===== src/rtl/bist_seq_ctrl_if.sv =====
// Host/CUT-side bundle of the BIST sequencer; golden/pass exist only with SIG_COMPARE_EN.
// Latency: none (wires only). Backpressure: none, start/abort are level-sampled by the sequencer.
`timescale 1ns/1ps
interface bist_seq_ctrl_if;
    logic        start;
    logic        abort;
    logic [9:0]  cut_pi;
    logic [14:0] cut_po;
    logic        busy;
    logic        done;
    logic [9:0]  pat_cnt;
    logic [15:0] signature;
`ifdef SIG_COMPARE_EN
    logic [15:0] golden;
    logic        pass;

    modport slave  (input  start, abort, cut_po, golden,
                    output cut_pi, busy, done, pat_cnt, signature, pass);
    modport master (output start, abort, cut_po, golden,
                    input  cut_pi, busy, done, pat_cnt, signature, pass);
`else
    modport slave  (input  start, abort, cut_po,
                    output cut_pi, busy, done, pat_cnt, signature);
    modport master (output start, abort, cut_po,
                    input  cut_pi, busy, done, pat_cnt, signature);
`endif
endinterface


===== src/rtl/bist_seq_ctrl.sv =====
// LFSR pattern generator + MISR compactor BIST sequencer; SIG_COMPARE_EN adds golden compare/pass.
// Latency: pattern driven at edge k, its response absorbed at edge k+1; one pattern per cycle.
// Backpressure: none; abort beats start, start is ignored while running.
`timescale 1ns/1ps
module bist_seq_ctrl #(
    parameter int unsigned N_PAT     = 1023,
    parameter logic [9:0]  SEED      = 10'h001,
    parameter logic [15:0] MISR_SEED = 16'h0000
) (
    input  logic           clk,
    input  logic           rst_n,
    bist_seq_ctrl_if.slave bus
);

    typedef enum logic [1:0] {
        IDLE = 2'd0,
        RUN  = 2'd1,
        DONE = 2'd2
    } state_t;

    state_t      state_q, state_d;
    logic [9:0]  lfsr_q, lfsr_d;
    logic [9:0]  cut_pi_q, cut_pi_d;
    logic [15:0] misr_q, misr_d;
    logic [9:0]  pat_cnt_q, pat_cnt_d;

    logic [9:0]  lfsr_nxt;
    logic [15:0] misr_shift;
    logic [15:0] misr_nxt;
    logic        last_pat;

    // x^10+x^7+1 Fibonacci LFSR, and CRC-16 (0x1021) style MISR
    assign lfsr_nxt   = {lfsr_q[8:0], lfsr_q[9] ^ lfsr_q[6]};
    assign misr_shift = {misr_q[14:0], 1'b0} ^ (misr_q[15] ? 16'h1021 : 16'h0000);
    assign misr_nxt   = misr_shift ^ {1'b0, bus.cut_po};
    assign last_pat   = (pat_cnt_q == 10'(N_PAT - 1));

`ifdef SIG_COMPARE_EN
    logic pass_q, pass_d;
    assign bus.pass = pass_q;
`endif

    always_comb begin
        state_d   = state_q;
        lfsr_d    = lfsr_q;
        cut_pi_d  = cut_pi_q;
        misr_d    = misr_q;
        pat_cnt_d = pat_cnt_q;
`ifdef SIG_COMPARE_EN
        pass_d    = pass_q;
`endif
        if (bus.abort) begin
            // signature and pat_cnt are deliberately left frozen for host inspection
            state_d  = IDLE;
            cut_pi_d = '0;
`ifdef SIG_COMPARE_EN
            pass_d   = 1'b0;
`endif
        end else begin
            case (state_q)
                IDLE, DONE: begin
                    if (bus.start) begin
                        state_d   = RUN;
                        lfsr_d    = SEED;
                        cut_pi_d  = SEED;
                        misr_d    = MISR_SEED;
                        pat_cnt_d = '0;
`ifdef SIG_COMPARE_EN
                        pass_d    = 1'b0;
`endif
                    end
                end
                RUN: begin
                    misr_d    = misr_nxt;
                    pat_cnt_d = pat_cnt_q + 10'd1;
                    lfsr_d    = lfsr_nxt;
                    if (last_pat) begin
                        state_d  = DONE;
                        cut_pi_d = '0;
`ifdef SIG_COMPARE_EN
                        pass_d   = (misr_nxt == bus.golden);
`endif
                    end else begin
                        cut_pi_d = lfsr_nxt;
                    end
                end
                default: begin
                    state_d  = IDLE;
                    cut_pi_d = '0;
                end
            endcase
        end
    end

    always_ff @(posedge clk or negedge rst_n) begin
        if (!rst_n) begin
            state_q   <= IDLE;
            lfsr_q    <= SEED;
            cut_pi_q  <= '0;
            misr_q    <= '0;
            pat_cnt_q <= '0;
`ifdef SIG_COMPARE_EN
            pass_q    <= 1'b0;
`endif
        end else begin
            state_q   <= state_d;
            lfsr_q    <= lfsr_d;
            cut_pi_q  <= cut_pi_d;
            misr_q    <= misr_d;
            pat_cnt_q <= pat_cnt_d;
`ifdef SIG_COMPARE_EN
            pass_q    <= pass_d;
`endif
        end
    end

    assign bus.cut_pi    = cut_pi_q;
    assign bus.busy      = (state_q == RUN);
    assign bus.done      = (state_q == DONE);
    assign bus.pat_cnt   = pat_cnt_q;
    assign bus.signature = misr_q;

endmodule


===== src/flat_wrapper.sv =====
// flat-port wrapper written by rule: the top's interface ports become plain ports
module bist_seq_ctrl_flat 
#(
    parameter int unsigned N_PAT     = 1023,
    parameter logic [9:0]  SEED      = 10'h001,
    parameter logic [15:0] MISR_SEED = 16'h0000
)
  (clk, rst_n, bus_start, bus_abort, bus_cut_po, bus_cut_pi, bus_busy, bus_done, bus_pat_cnt, bus_signature);
  bist_seq_ctrl_if bus_i ();
  input  logic clk;
  input  logic rst_n;
  input wire logic [$bits(bus_i.start)-1:0] bus_start;
  input wire logic [$bits(bus_i.abort)-1:0] bus_abort;
  input wire logic [$bits(bus_i.cut_po)-1:0] bus_cut_po;
  output wire logic [$bits(bus_i.cut_pi)-1:0] bus_cut_pi;
  output wire logic [$bits(bus_i.busy)-1:0] bus_busy;
  output wire logic [$bits(bus_i.done)-1:0] bus_done;
  output wire logic [$bits(bus_i.pat_cnt)-1:0] bus_pat_cnt;
  output wire logic [$bits(bus_i.signature)-1:0] bus_signature;
  assign bus_i.start = bus_start;
  assign bus_i.abort = bus_abort;
  assign bus_i.cut_po = bus_cut_po;
  assign bus_cut_pi = bus_i.cut_pi;
  assign bus_busy = bus_i.busy;
  assign bus_done = bus_i.done;
  assign bus_pat_cnt = bus_i.pat_cnt;
  assign bus_signature = bus_i.signature;
  bist_seq_ctrl #(.N_PAT(N_PAT), .SEED(SEED), .MISR_SEED(MISR_SEED)) u_core (.clk(clk), .rst_n(rst_n), .bus(bus_i));
endmodule

===== config.mk =====
export PLATFORM = ihp-sg13g2
export DESIGN_NAME = bist_seq_ctrl_flat
export DESIGN_NICKNAME = d
export VERILOG_FILES = /design/src/rtl/bist_seq_ctrl_if.sv /design/src/rtl/bist_seq_ctrl.sv /design/src/flat_wrapper.sv
export SDC_FILE = /design/constraint.sdc
export NUM_CORES = 1
export LEC_CHECK = 0
export BUFFER_PORTS_ARGS = -buffer_cell sg13g2_buf_1
export CORE_MARGIN = 22
export CORE_UTILIZATION = 45
export DETAILED_ROUTE_END_ITERATION = 8
export PLACE_DENSITY = 0.7
export REMOVE_ABC_BUFFERS = 1
export SLEW_MARGIN = 20
export SYNTH_ARGS = -nofsm -noshare
export SYNTH_HDL_FRONTEND = slang
export SYNTH_SLANG_ARGS = --single-unit

===== constraint.sdc =====
create_clock -name clk -period 1.4 [get_ports clk]
set_clock_uncertainty 0.2 [all_clocks]
set_input_delay 0.28 -clock clk [delete_from_list [all_inputs] [get_ports clk]]
set_output_delay 0.28 -clock clk [all_outputs]
set_load 0.005 [all_outputs]

==> results of run 1 <==
## placed cells by master (no fill, tap or decap)
| master | Yosys | layout |
|---|---|---|
| buf_2 | 6 | 5 |
| nor3_1 | 1 | 1 |
| nor2_1 | 5 | 5 |
| nor4_2 | 2 | 2 |
| o21ai_1 | 21 | 21 |
| nor2b_1 | 3 | 2 |
| nand2_1 | 18 | 18 |
| buf_1 | 2 | 78 |
| dfrbpq_1 | 48 | 48 |
| nand2b_1 | 4 | 4 |
| nand3_1 | 2 | 2 |
| buf_8 | 1 | 2 |
| or3_1 | 5 | 5 |
| nand4_1 | 2 | 2 |
| nor4_1 | 1 | 1 |
| or2_2 | 1 | 1 |
| a22oi_1 | 23 | 23 |
| nand2b_2 | 1 | 1 |
| xor2_1 | 14 | 14 |
| buf_4 | 0 | 11 |
| or4_1 | 3 | 3 |
| nor2b_2 | 0 | 1 |
| a21oi_1 | 8 | 8 |
| nand3b_1 | 1 | 1 |
| xnor2_1 | 7 | 7 |
| and2_1 | 2 | 2 |
| inv_1 | 35 | 35 |
## sequential cells by signal, indices dropped and copies added, names as in the netlist
register              cells
u_core.state_q            2
u_core.bus.pat_cnt       10
u_core.bus.cut_pi        10
u_core.lfsr_q            10
u_core.bus.signature     16
## repair_timing
action | CTS | global route
gates resized for setup | 0 | 1
hold endpoints to repair | 0 | 0
endpoints found under the setup margin | 0 | 17
setup buffers | 0 | 2
## power breakdown
part           switching [mW]  internal (mW)
Combinational           0.190          0.175
Sequential             0.0816           2.06
Clock                   0.273          0.236
## per-layer routing
metal / wire length (µm) / vias to the layer above / global-route usage [%]
Metal1: - / 935 / -
Metal3: 3380 / 18 / 8.85
Metal4: 73 / 0 / 0
Metal5: 0 / - / 0
Metal2: 3490 / 751 / 12.6
## worst min-delay path, cell delays in order (launching register included)
cell	delay, ns
dfrbpq_1	0.18
nand2_1	0.03
o21ai_1	0.04
## cell type report
cell class	count	area (µm²)
multi-input combinational	124	1320
clock buffer	9	131
timing repair buffer	87	688
sequential	48	2350
inverter	35	191
fill	481	3810
## logic make-up (layout without fill, tap and decap cells)
family,count (synthesis),after routing,synth area share [%]
AO/OA/AOI/OAI,52,52,13.0
AND/OR/NAND/NOR,51,51,12.6
flip-flops,48,48,59.5
buffers and inverters,44,131,7.17
XOR/XNOR,21,21,7.72
## worst max-delay path by stage
stage                                      start                                end  cells past startpoint
3_5_place_dp                           bus_abort  u_core.bus.pat_cnt[4]$_DFFE_PN0P_                      6
5_1_grt        u_core.bus.pat_cnt[3]$_DFFE_PN0P_  u_core.bus.pat_cnt[7]$_DFFE_PN0P_                      6
2_1_floorplan      u_core.state_q[0]$_DFFE_PN0P_   u_core.bus.cut_pi[1]$_DFFE_PN0P_                      4
3_3_place_gp                           bus_abort  u_core.bus.pat_cnt[4]$_DFFE_PN0P_                      6
6_report           u_core.state_q[0]$_DFFE_PN0P_                           bus_busy                      3
4_1_cts        u_core.bus.pat_cnt[3]$_DFFE_PN0P_   u_core.bus.cut_pi[9]$_DFFE_PN0P_                      5
## metrics by stage
step           total power, mW  std cells
6_report                  3.01        303
4_1_cts                   3.04        301
3_5_place_dp              2.53        292
2_1_floorplan             2.33        207
3_3_place_gp              2.53        292
5_1_grt                   3.14        303
==> results.toml, run 1 <==
[status]
status = "completed"

[detailed_routing]
vias = 1704
drc = 0
wl_per_cell_um = 22.9
initialDrtViolationCount = 106
routed_wl_um = 6950
ant_nets = 0
first_pass_iters = 4
post_drt_via_cell_ratio = 5.62

[die]
taps = 0
die_h_um = 138
die_x_um = 138
rows = 24
start_util_pct = 46.5
ios = 57
coreArea_um2 = 8490
die-area_um2 = 19000

[min_path]
min_to = "u_core.bus.cut_pi[4]$_DFFE_PN0P_"
hp-start = "u_core.bus.cut_pi[4]$_DFFE_PN0P_"
min_path_type = "reg2reg"
hold_depth = 2

[synth]
synth_cell_type_count = 25
ys_seq_elements = 48
yosys-top-cells-area = "dfrbpq_1 60%, a22oi_1 6.3%, xor2_1 5.1%, inv_1 4.8%, o21ai_1 4.8%"
ys.flop_type = "dfrbpq_1"
yosysMostFrequentCell = "dfrbpq_1"
synth_top_cell_by_area = "dfrbpq_1"
synth.top_cell.area_share_pct = 59.5
yosys_warnings = 1
synth_area_um2 = 3950
synth_common_cells = "48 x dfrbpq_1, 35 x inv_1, 23 x a22oi_1"
syn_inst = 216
synth-seq-area-share_pct = 59.5
postSynthAreaPerCell_um2 = 18.3

[timing]
period_share_pct = 91.8
fin_setup_tns_ns = 0
relSlewSlack_pct = 89.9
layout_setup_ws_ns = 0.115
final_hold_viol_count = 0
fmax_ghz = 0.778
finalSetupViolations = 0
whs_ns = 0.0832
drv_fanout = 0
final_max_slew_viol_count = 0
rsz0062_at_grt = "false"
min_period_ns = 1.29
tightest_slew_ns = 0.254

[clock_tree]
cts_buffers = 9
ctsHoldBuffers = 0
tritoncts = "done"
cts.htree.levels = 3
cts_root_buf = "buf_4"
cts_max_path_buffers = 2
clkTransAtPathRegs_ns = 0.04
insertion_delay_ns = 0.23
cts_sinks = 48

[global_routing]
grt.total_usage_pct = 5.25
grt_pass1_wl_um = 11000
grt_overflow_total = 0
grt_antenna_before_repair = 0
grt_pass1_vias = 1773
grt_max_degree = 9

[cells_and_area]
stdcell_area_um2 = 4680
drive_above_1_share_pct = 7.59
diodes = 0
final_core_util_pct = 55.1
fin_nets = 324
synthToLayoutAreaGrowth_pct = 18.5

[pwr]
p_per_area_nw_per_um2 = 644
vdd_ir_drop_max_v = 0.00968
leakage_nw = 258

[worst_setup_path]
cp_max_fo = 6
path_buf_inv = 2
r2r-start = "u_core.bus.pat_cnt[3]$_DFFE_PN0P_"
r2r_slack_ns = 0.12
rr_worst_depth = 6
critPathRequiredTime_ns = 0.92
crit_chain = "nor2b_1 -> buf_1 -> buf_1"
cp_common_cell = "buf_1"
slowest_stage = "dfrbpq_1"
cp_slowest_stage_delay_ns = 0.24
worstPathArrival_ns = 0.81
r2r_end = "u_core.bus.pat_cnt[7]$_DFFE_PN0P_"
critPathCaptureType = "primary output"
critPathKind = "reg2out"
cp-start-kind = "register"
critPathTopFamily = "flip-flops"

[place]
gp_congestion = 0.535
port_buffers = 56
dpl_worst_slack_ns = 0.0674
dpl-instance-area_um2 = 4530
dp_hpwl_um = 5510

[flow_run]
cap_violations = 0
Note: power is estimated with default switching activity, not from simulation.
==> inputs of run 2 (changes only) <==
CORE_UTILIZATION = 51   (was 45)
CTS_BUF_LIST = sg13g2_buf_2 sg13g2_buf_4 sg13g2_buf_8   (was unset)
PLACE_DENSITY = 0.78   (was 0.7)
SKIP_LAST_GASP = 1   (was unset)
==> run 2 against run 1 <==
Effect of this change:
- final area is the same
- combinational power is 3% lower
- count of clock-buffer cells in the layout did not move
- hold slack got worse by 0.00052 ns
- sequential cell count unchanged
- power shrank 0.29%
- wire length down 2.2%
- fmax increased by 0.35%
- die area is 8.1% lower
- global-route usage is 0.46 points higher
- clock power is 0.8% lower
- critical path type is now reg2reg
- critical endpoint is now u_core.bus.pat_cnt[9]$_DFFE_PN0P_
- largest cell class unchanged
==> results.toml, run 2 (synthesis gave the netlist of run 1 again) <==
[status]
status = "completed"

[detailed_routing]
initialDrtViolationCount = 103
routed_wl_um = 6800
vias = 1696
first_pass_iters = 4
post_drt_via_cell_ratio = 5.63
wl_per_cell_um = 22.6
drc = 0
ant_nets = 0

[worst_setup_path]
critPathRequiredTime_ns = 1.30
cp-start-kind = "register"
r2r-start = "u_core.bus.pat_cnt[1]$_DFFE_PN0P_"
critPathTopFamily = "simple AND/OR/NAND/NOR gates"
startpoint = "u_core.bus.pat_cnt[1]$_DFFE_PN0P_"
worstPathArrival_ns = 1.18
critPathCaptureType = "register"
slowest_stage = "dfrbpq_1"
rr_worst_depth = 5
cp_max_fo = 5
crit_chain = "nand4_1 -> buf_1 -> or2_2 -> or4_1 -> a21oi_1"
cp_slowest_stage_delay_ns = 0.23
path_buf_inv = 1
r2r_end = "u_core.bus.pat_cnt[9]$_DFFE_PN0P_"
critPathKind = "reg2reg"
r2r_slack_ns = 0.12

[timing]
rsz0062_at_grt = "false"
final_hold_viol_count = 0
whs_ns = 0.0827
finalSetupViolations = 0
period_share_pct = 91.5
relSlewSlack_pct = 90.3
tightest_slew_ns = 0.242
fmax_ghz = 0.781
min_period_ns = 1.28
drv_fanout = 0
final_max_slew_viol_count = 0

[global_routing]
grt_antenna_before_repair = 0
grt_pass1_vias = 1805
grt_pass1_wl_um = 11100
grt_overflow_total = 0
grt_max_degree = 9
grt.total_usage_pct = 5.71

[die]
die-area_um2 = 17400
rows = 23
coreArea_um2 = 7640
start_util_pct = 51.7
ios = 57
die_x_um = 132
taps = 0
die_h_um = 132

[clock_tree]
cts_max_path_buffers = 2
cts_sinks = 48
ctsHoldBuffers = 0
cts_buffers = 9
cts_setup_buffers = 0
clkTransAtPathRegs_ns = 0.04
tritoncts = "done"
insertion_delay_ns = 0.23
post_cts_resized = 0
cts.htree.levels = 3
cts_root_buf = "buf_4"

[pwr]
leakage_nw = 209
vdd_ir_drop_max_v = 0.00712
p_per_area_nw_per_um2 = 642

[cells_and_area]
final_common_cell = "buf_1"
mostFrequentLayoutCells = "72 x buf_1, 48 x dfrbpq_1, 35 x inv_1"
diodes = 0
stdcell_count = 301
nFillCells = 388
stdcell_area_um2 = 4680
synthToLayoutAreaGrowth_pct = 18.5
largest_reg_flops = 16
drive_above_1_share_pct = 8.64
final_core_util_pct = 61.3
fin_nets = 322

[min_path]
hold_depth = 2
min_path_type = "reg2reg"
hp-start = "u_core.bus.cut_pi[9]$_DFFE_PN0P_"
min_to = "u_core.bus.cut_pi[9]$_DFFE_PN0P_"

[place]
port_buffers = 56
dp_hpwl_um = 5570
place_inst = 292
gp_congestion = 0.529
dpl-instance-area_um2 = 4550

[flow_run]
cap_violations = 0
[run 2: cell count changes in the layout (fill, tap and decap cells not counted)]
cell / before / now
nor2b_1: 2 / 3
nor2b_2: 1 / 0
buf_4: 11 / 13
buf_2: 5 / 7
buf_1: 78 / 72
[run 2: worst max-delay path by stage]
stage / cells after the start / end / slack (ns)
2_1_floorplan: 4 / u_core.bus.cut_pi[1]$_DFFE_PN0P_ / -0.27
3_3_place_gp: 6 / u_core.bus.pat_cnt[3]$_DFFE_PN0P_ / 0.09
3_5_place_dp: 6 / u_core.bus.pat_cnt[3]$_DFFE_PN0P_ / 0.06
4_1_cts: 5 / u_core.bus.pat_cnt[7]$_DFFE_PN0P_ / 0.09
5_1_grt: 6 / u_core.lfsr_q[6]$_DFFE_PN0P_ / 0.005
6_report: 5 / u_core.bus.pat_cnt[9]$_DFFE_PN0P_ / 0.12
[run 2: worst register-to-register path: cells and delay by family, from the launching register on]
kind                   cells  stage delay, ns
AND/OR/NAND/NOR            3            0.52
flip-flops                 1            0.23
buffers and inverters      1            0.14
AO/OA/AOI/OAI              1            0.07
[run 2: through the flow]
step,worst slack (ns),power [mW],setup TNS [ns]
finish,0.119,3.00,0
global route,0.00454,3.12,0
CTS,0.0916,3.03,0
detailed placement,0.0573,2.53,0
global placement,0.0912,2.52,0
floorplan,-0.271,2.33,-4.18
[run 2: area by class of cell]
cell class              count  area [µm²]  share of cell area, %
flip-flops and latches     48        2350                   50.3
multi-input cells         124        1320                   28.1
repair buffers             85         691                   14.8
inverters                  35         191                   4.07
clock buffers               9         131                   2.79
[run 2: metal layers]
| layer | vias to the layer above | part of all wire, % | global-route usage, % | wire length [µm] |
|---|---|---|---|---|
| Metal1 | 931 | - | - | - |
| Metal5 | - | 0 | 0 | 0 |
| Metal4 | 0 | 1.6 | 0 | 112 |
| Metal3 | 22 | 46 | 9.08 | 3150 |
| Metal2 | 743 | 52 | 14.4 | 3540 |
[run 2: power breakdown]
| part | total (mW) | internal [mW] | switching (mW) |
|---|---|---|---|
| Clock | 0.505 | 0.236 | 0.269 |
| Sequential | 2.15 | 2.06 | 0.0879 |
| Combinational | 0.354 | 0.172 | 0.182 |
==> inputs of run 3 (changes only) <==
BUFFER_PORTS_ARGS = -buffer_cell sg13g2_buf_4   (was -buffer_cell sg13g2_buf_1)
clock period = 1.2 ns   (was 1.4 ns; I/O delays follow)
==> run 3 against run 2 <==
Effect of this change:
- combinational power is 61% higher
- power rose by 22%
- setup slack got worse by 0.11 ns
- sequential power grew 16%
- via count is 2.2% higher
- die area unchanged
- global-route usage rose by 0.32 points
- final area up 12%
- critical endpoint is now bus_busy
- largest cell class unchanged
- largest power group unchanged
==> results.toml, run 3 (synthesis gave the netlist of run 1 again) <==
[die]
die_x_um = 132
die_h_um = 132
die-area_um2 = 17400
taps = 0
coreArea_um2 = 7640
ios = 57
rows = 23
start_util_pct = 51.7

[detailed_routing]
first_pass_iters = 4
ant_nets = 0
post_drt_via_cell_ratio = 5.57
initialDrtViolationCount = 106
wl_per_cell_um = 23.7
routed_wl_um = 7370
drc = 0
vias = 1733

[pwr]
swShare_pct = 17.8
pwr-share-seq_pct = 68.2
p_per_area_nw_per_um2 = 701
leakage_nw = 187
switchingPower_mw = 0.653
power_frac_clock_pct = 16.3
vdd_ir_drop_max_v = 0.00739
power_frac_comb_pct = 15.6
internal_power_mw = 3.02
power.total_mw = 3.67

[worst_setup_path]
cp.depth = 3
r2r-start = "u_core.bus.pat_cnt[3]$_DFFE_PN0P_"
critPathKind = "reg2out"
startpoint = "u_core.state_q[0]$_DFFE_PN0P_"
crit_chain = "nor2b_2 -> buf_2 -> buf_4"
cp-start-kind = "register"
endpoint = "bus_busy"
worstPathArrival_ns = 0.75
cp_slowest_stage_delay_ns = 0.22
critPathCaptureType = "primary output"
slowest_stage = "dfrbpq_2"
critPathTopFamily = "flip-flops"
critPathRequiredTime_ns = 0.76
cp_max_fo = 6
r2r_slack_ns = 0.04
path_buf_inv = 2
rr_worst_depth = 6
r2r_end = "u_core.bus.cut_pi[4]$_DFFE_PN0P_"

[place]
gp_congestion = 0.529
place_inst = 299
dpl-instance-area_um2 = 5050
port_buffers = 56
dp_hpwl_um = 5870

[timing]
fmax_ghz = 0.842
final_max_slew_viol_count = 0
rsz0062_at_grt = "true"
relSlewSlack_pct = 88.7
final_hold_viol_count = 0
tightest_slew_ns = 0.283
min_period_ns = 1.19
finalSetupViolations = 0
period_share_pct = 99.0
drv_fanout = 0
whs_ns = 0.0346

[global_routing]
grt_max_degree = 9
grt_pass1_vias = 1828
grt_pass1_wl_um = 11600
grt_overflow_total = 0
grt_antenna_before_repair = 0
grt.total_usage_pct = 6.03

[cells_and_area]
fin_nets = 332
stdcell_count = 311
mostFrequentLayoutCells = "69 x buf_4, 46 x dfrbpq_1, 35 x inv_1"
largest_reg_flops = 16
final_common_cell = "buf_4"
diodes = 0
stdcell_area_um2 = 5230
synthToLayoutAreaGrowth_pct = 32.5
drive_above_1_share_pct = 30.9
final_core_util_pct = 68.5

[clock_tree]
tritoncts = "done"
insertion_delay_ns = 0.23
cts_max_path_buffers = 2
cts.htree.levels = 3
cts_buffers = 9
cts_sinks = 48
cts_root_buf = "buf_4"
clkTransAtPathRegs_ns = 0.05

[flow_run]
cap_violations = 0

[status]
status = "completed"

[min_path]
min_path_type = "in2async"
==> run 3: cell types whose count changed in the layout (fill, tap and decap cells not counted) <==
cell / before / now
buf_4: 13 / 69
or3_1: 5 / 3
a21oi_1: 8 / 7
a21oi_2: 0 / 1
buf_2: 7 / 10
dfrbpq_2: 0 / 2
nor2b_1: 3 / 1
dfrbpq_1: 48 / 46
nor2b_2: 0 / 2
buf_8: 2 / 5
and2_1: 2 / 1
or3_2: 0 / 2
buf_1: 72 / 20
and2_2: 0 / 1
==> run 3: repair_timing <==
action | 4_1_cts | 5_1_grt
cloned | 0 | 0
setup buffers | 0 | 3
hold buffers | 0 | 0
gates resized for setup | 2 | 9
endpoints found under the setup margin | 18 | 33
pin swaps | 1 | 4
==> run 3: metal layers <==
metal   vias to the layer above  GRT usage (%)  wire (µm)
Metal5                        -              0          0
Metal4                        0              0         55
Metal3                       11           9.41       3350
Metal2                      770           15.5       3960
Metal1                      952              -          -
==> run 3: area by class of cell <==
| class | count | area, µm² |
|---|---|---|
| inverter | 35 | 191 |
| sequential | 48 | 2360 |
| timing repair buffer | 95 | 1220 |
| clock buffer | 9 | 131 |
| fill | 376 | 2400 |
| multi-input combinational | 124 | 1330 |
==> run 3: power groups by stage <==
stage	combinational, mW	clock [mW]	sequential, mW
final	0.571	0.597	2.50
after global routing	0.632	0.672	2.52
after CTS	0.572	0.613	2.50
after detailed placement	0.573	0	2.53
after global placement	0.558	0	2.53
after floorplan	0.203	0	2.52
==> run 3: metrics by stage <==
step,setup slack [ns],setup TNS (ns)
final,0.0125,0
after global routing,-0.0447,-0.299
after CTS,-0.0122,-0.0122
after detailed placement,-0.0119,-0.0542
after global placement,-0.00612,-0.00645
after floorplan,-0.471,-11.04
==> run 3: how the worst min path moves through the flow <==
stage	endpoint	slack, ns	cells after the start
5_1_grt	u_core.bus.signature[7]$_DFFE_PN0P_	0.004	1
3_5_place_dp	u_core.bus.cut_pi[2]$_DFFE_PN0P_	0.08	2
6_report	u_core.bus.signature[7]$_DFFE_PN0P_	0.03	1
3_3_place_gp	u_core.bus.cut_pi[4]$_DFFE_PN0P_	0.08	2
4_1_cts	u_core.bus.signature[7]$_DFFE_PN0P_	0.02	1
2_1_floorplan	u_core.bus.cut_pi[1]$_DFFE_PN0P_	0.07	2
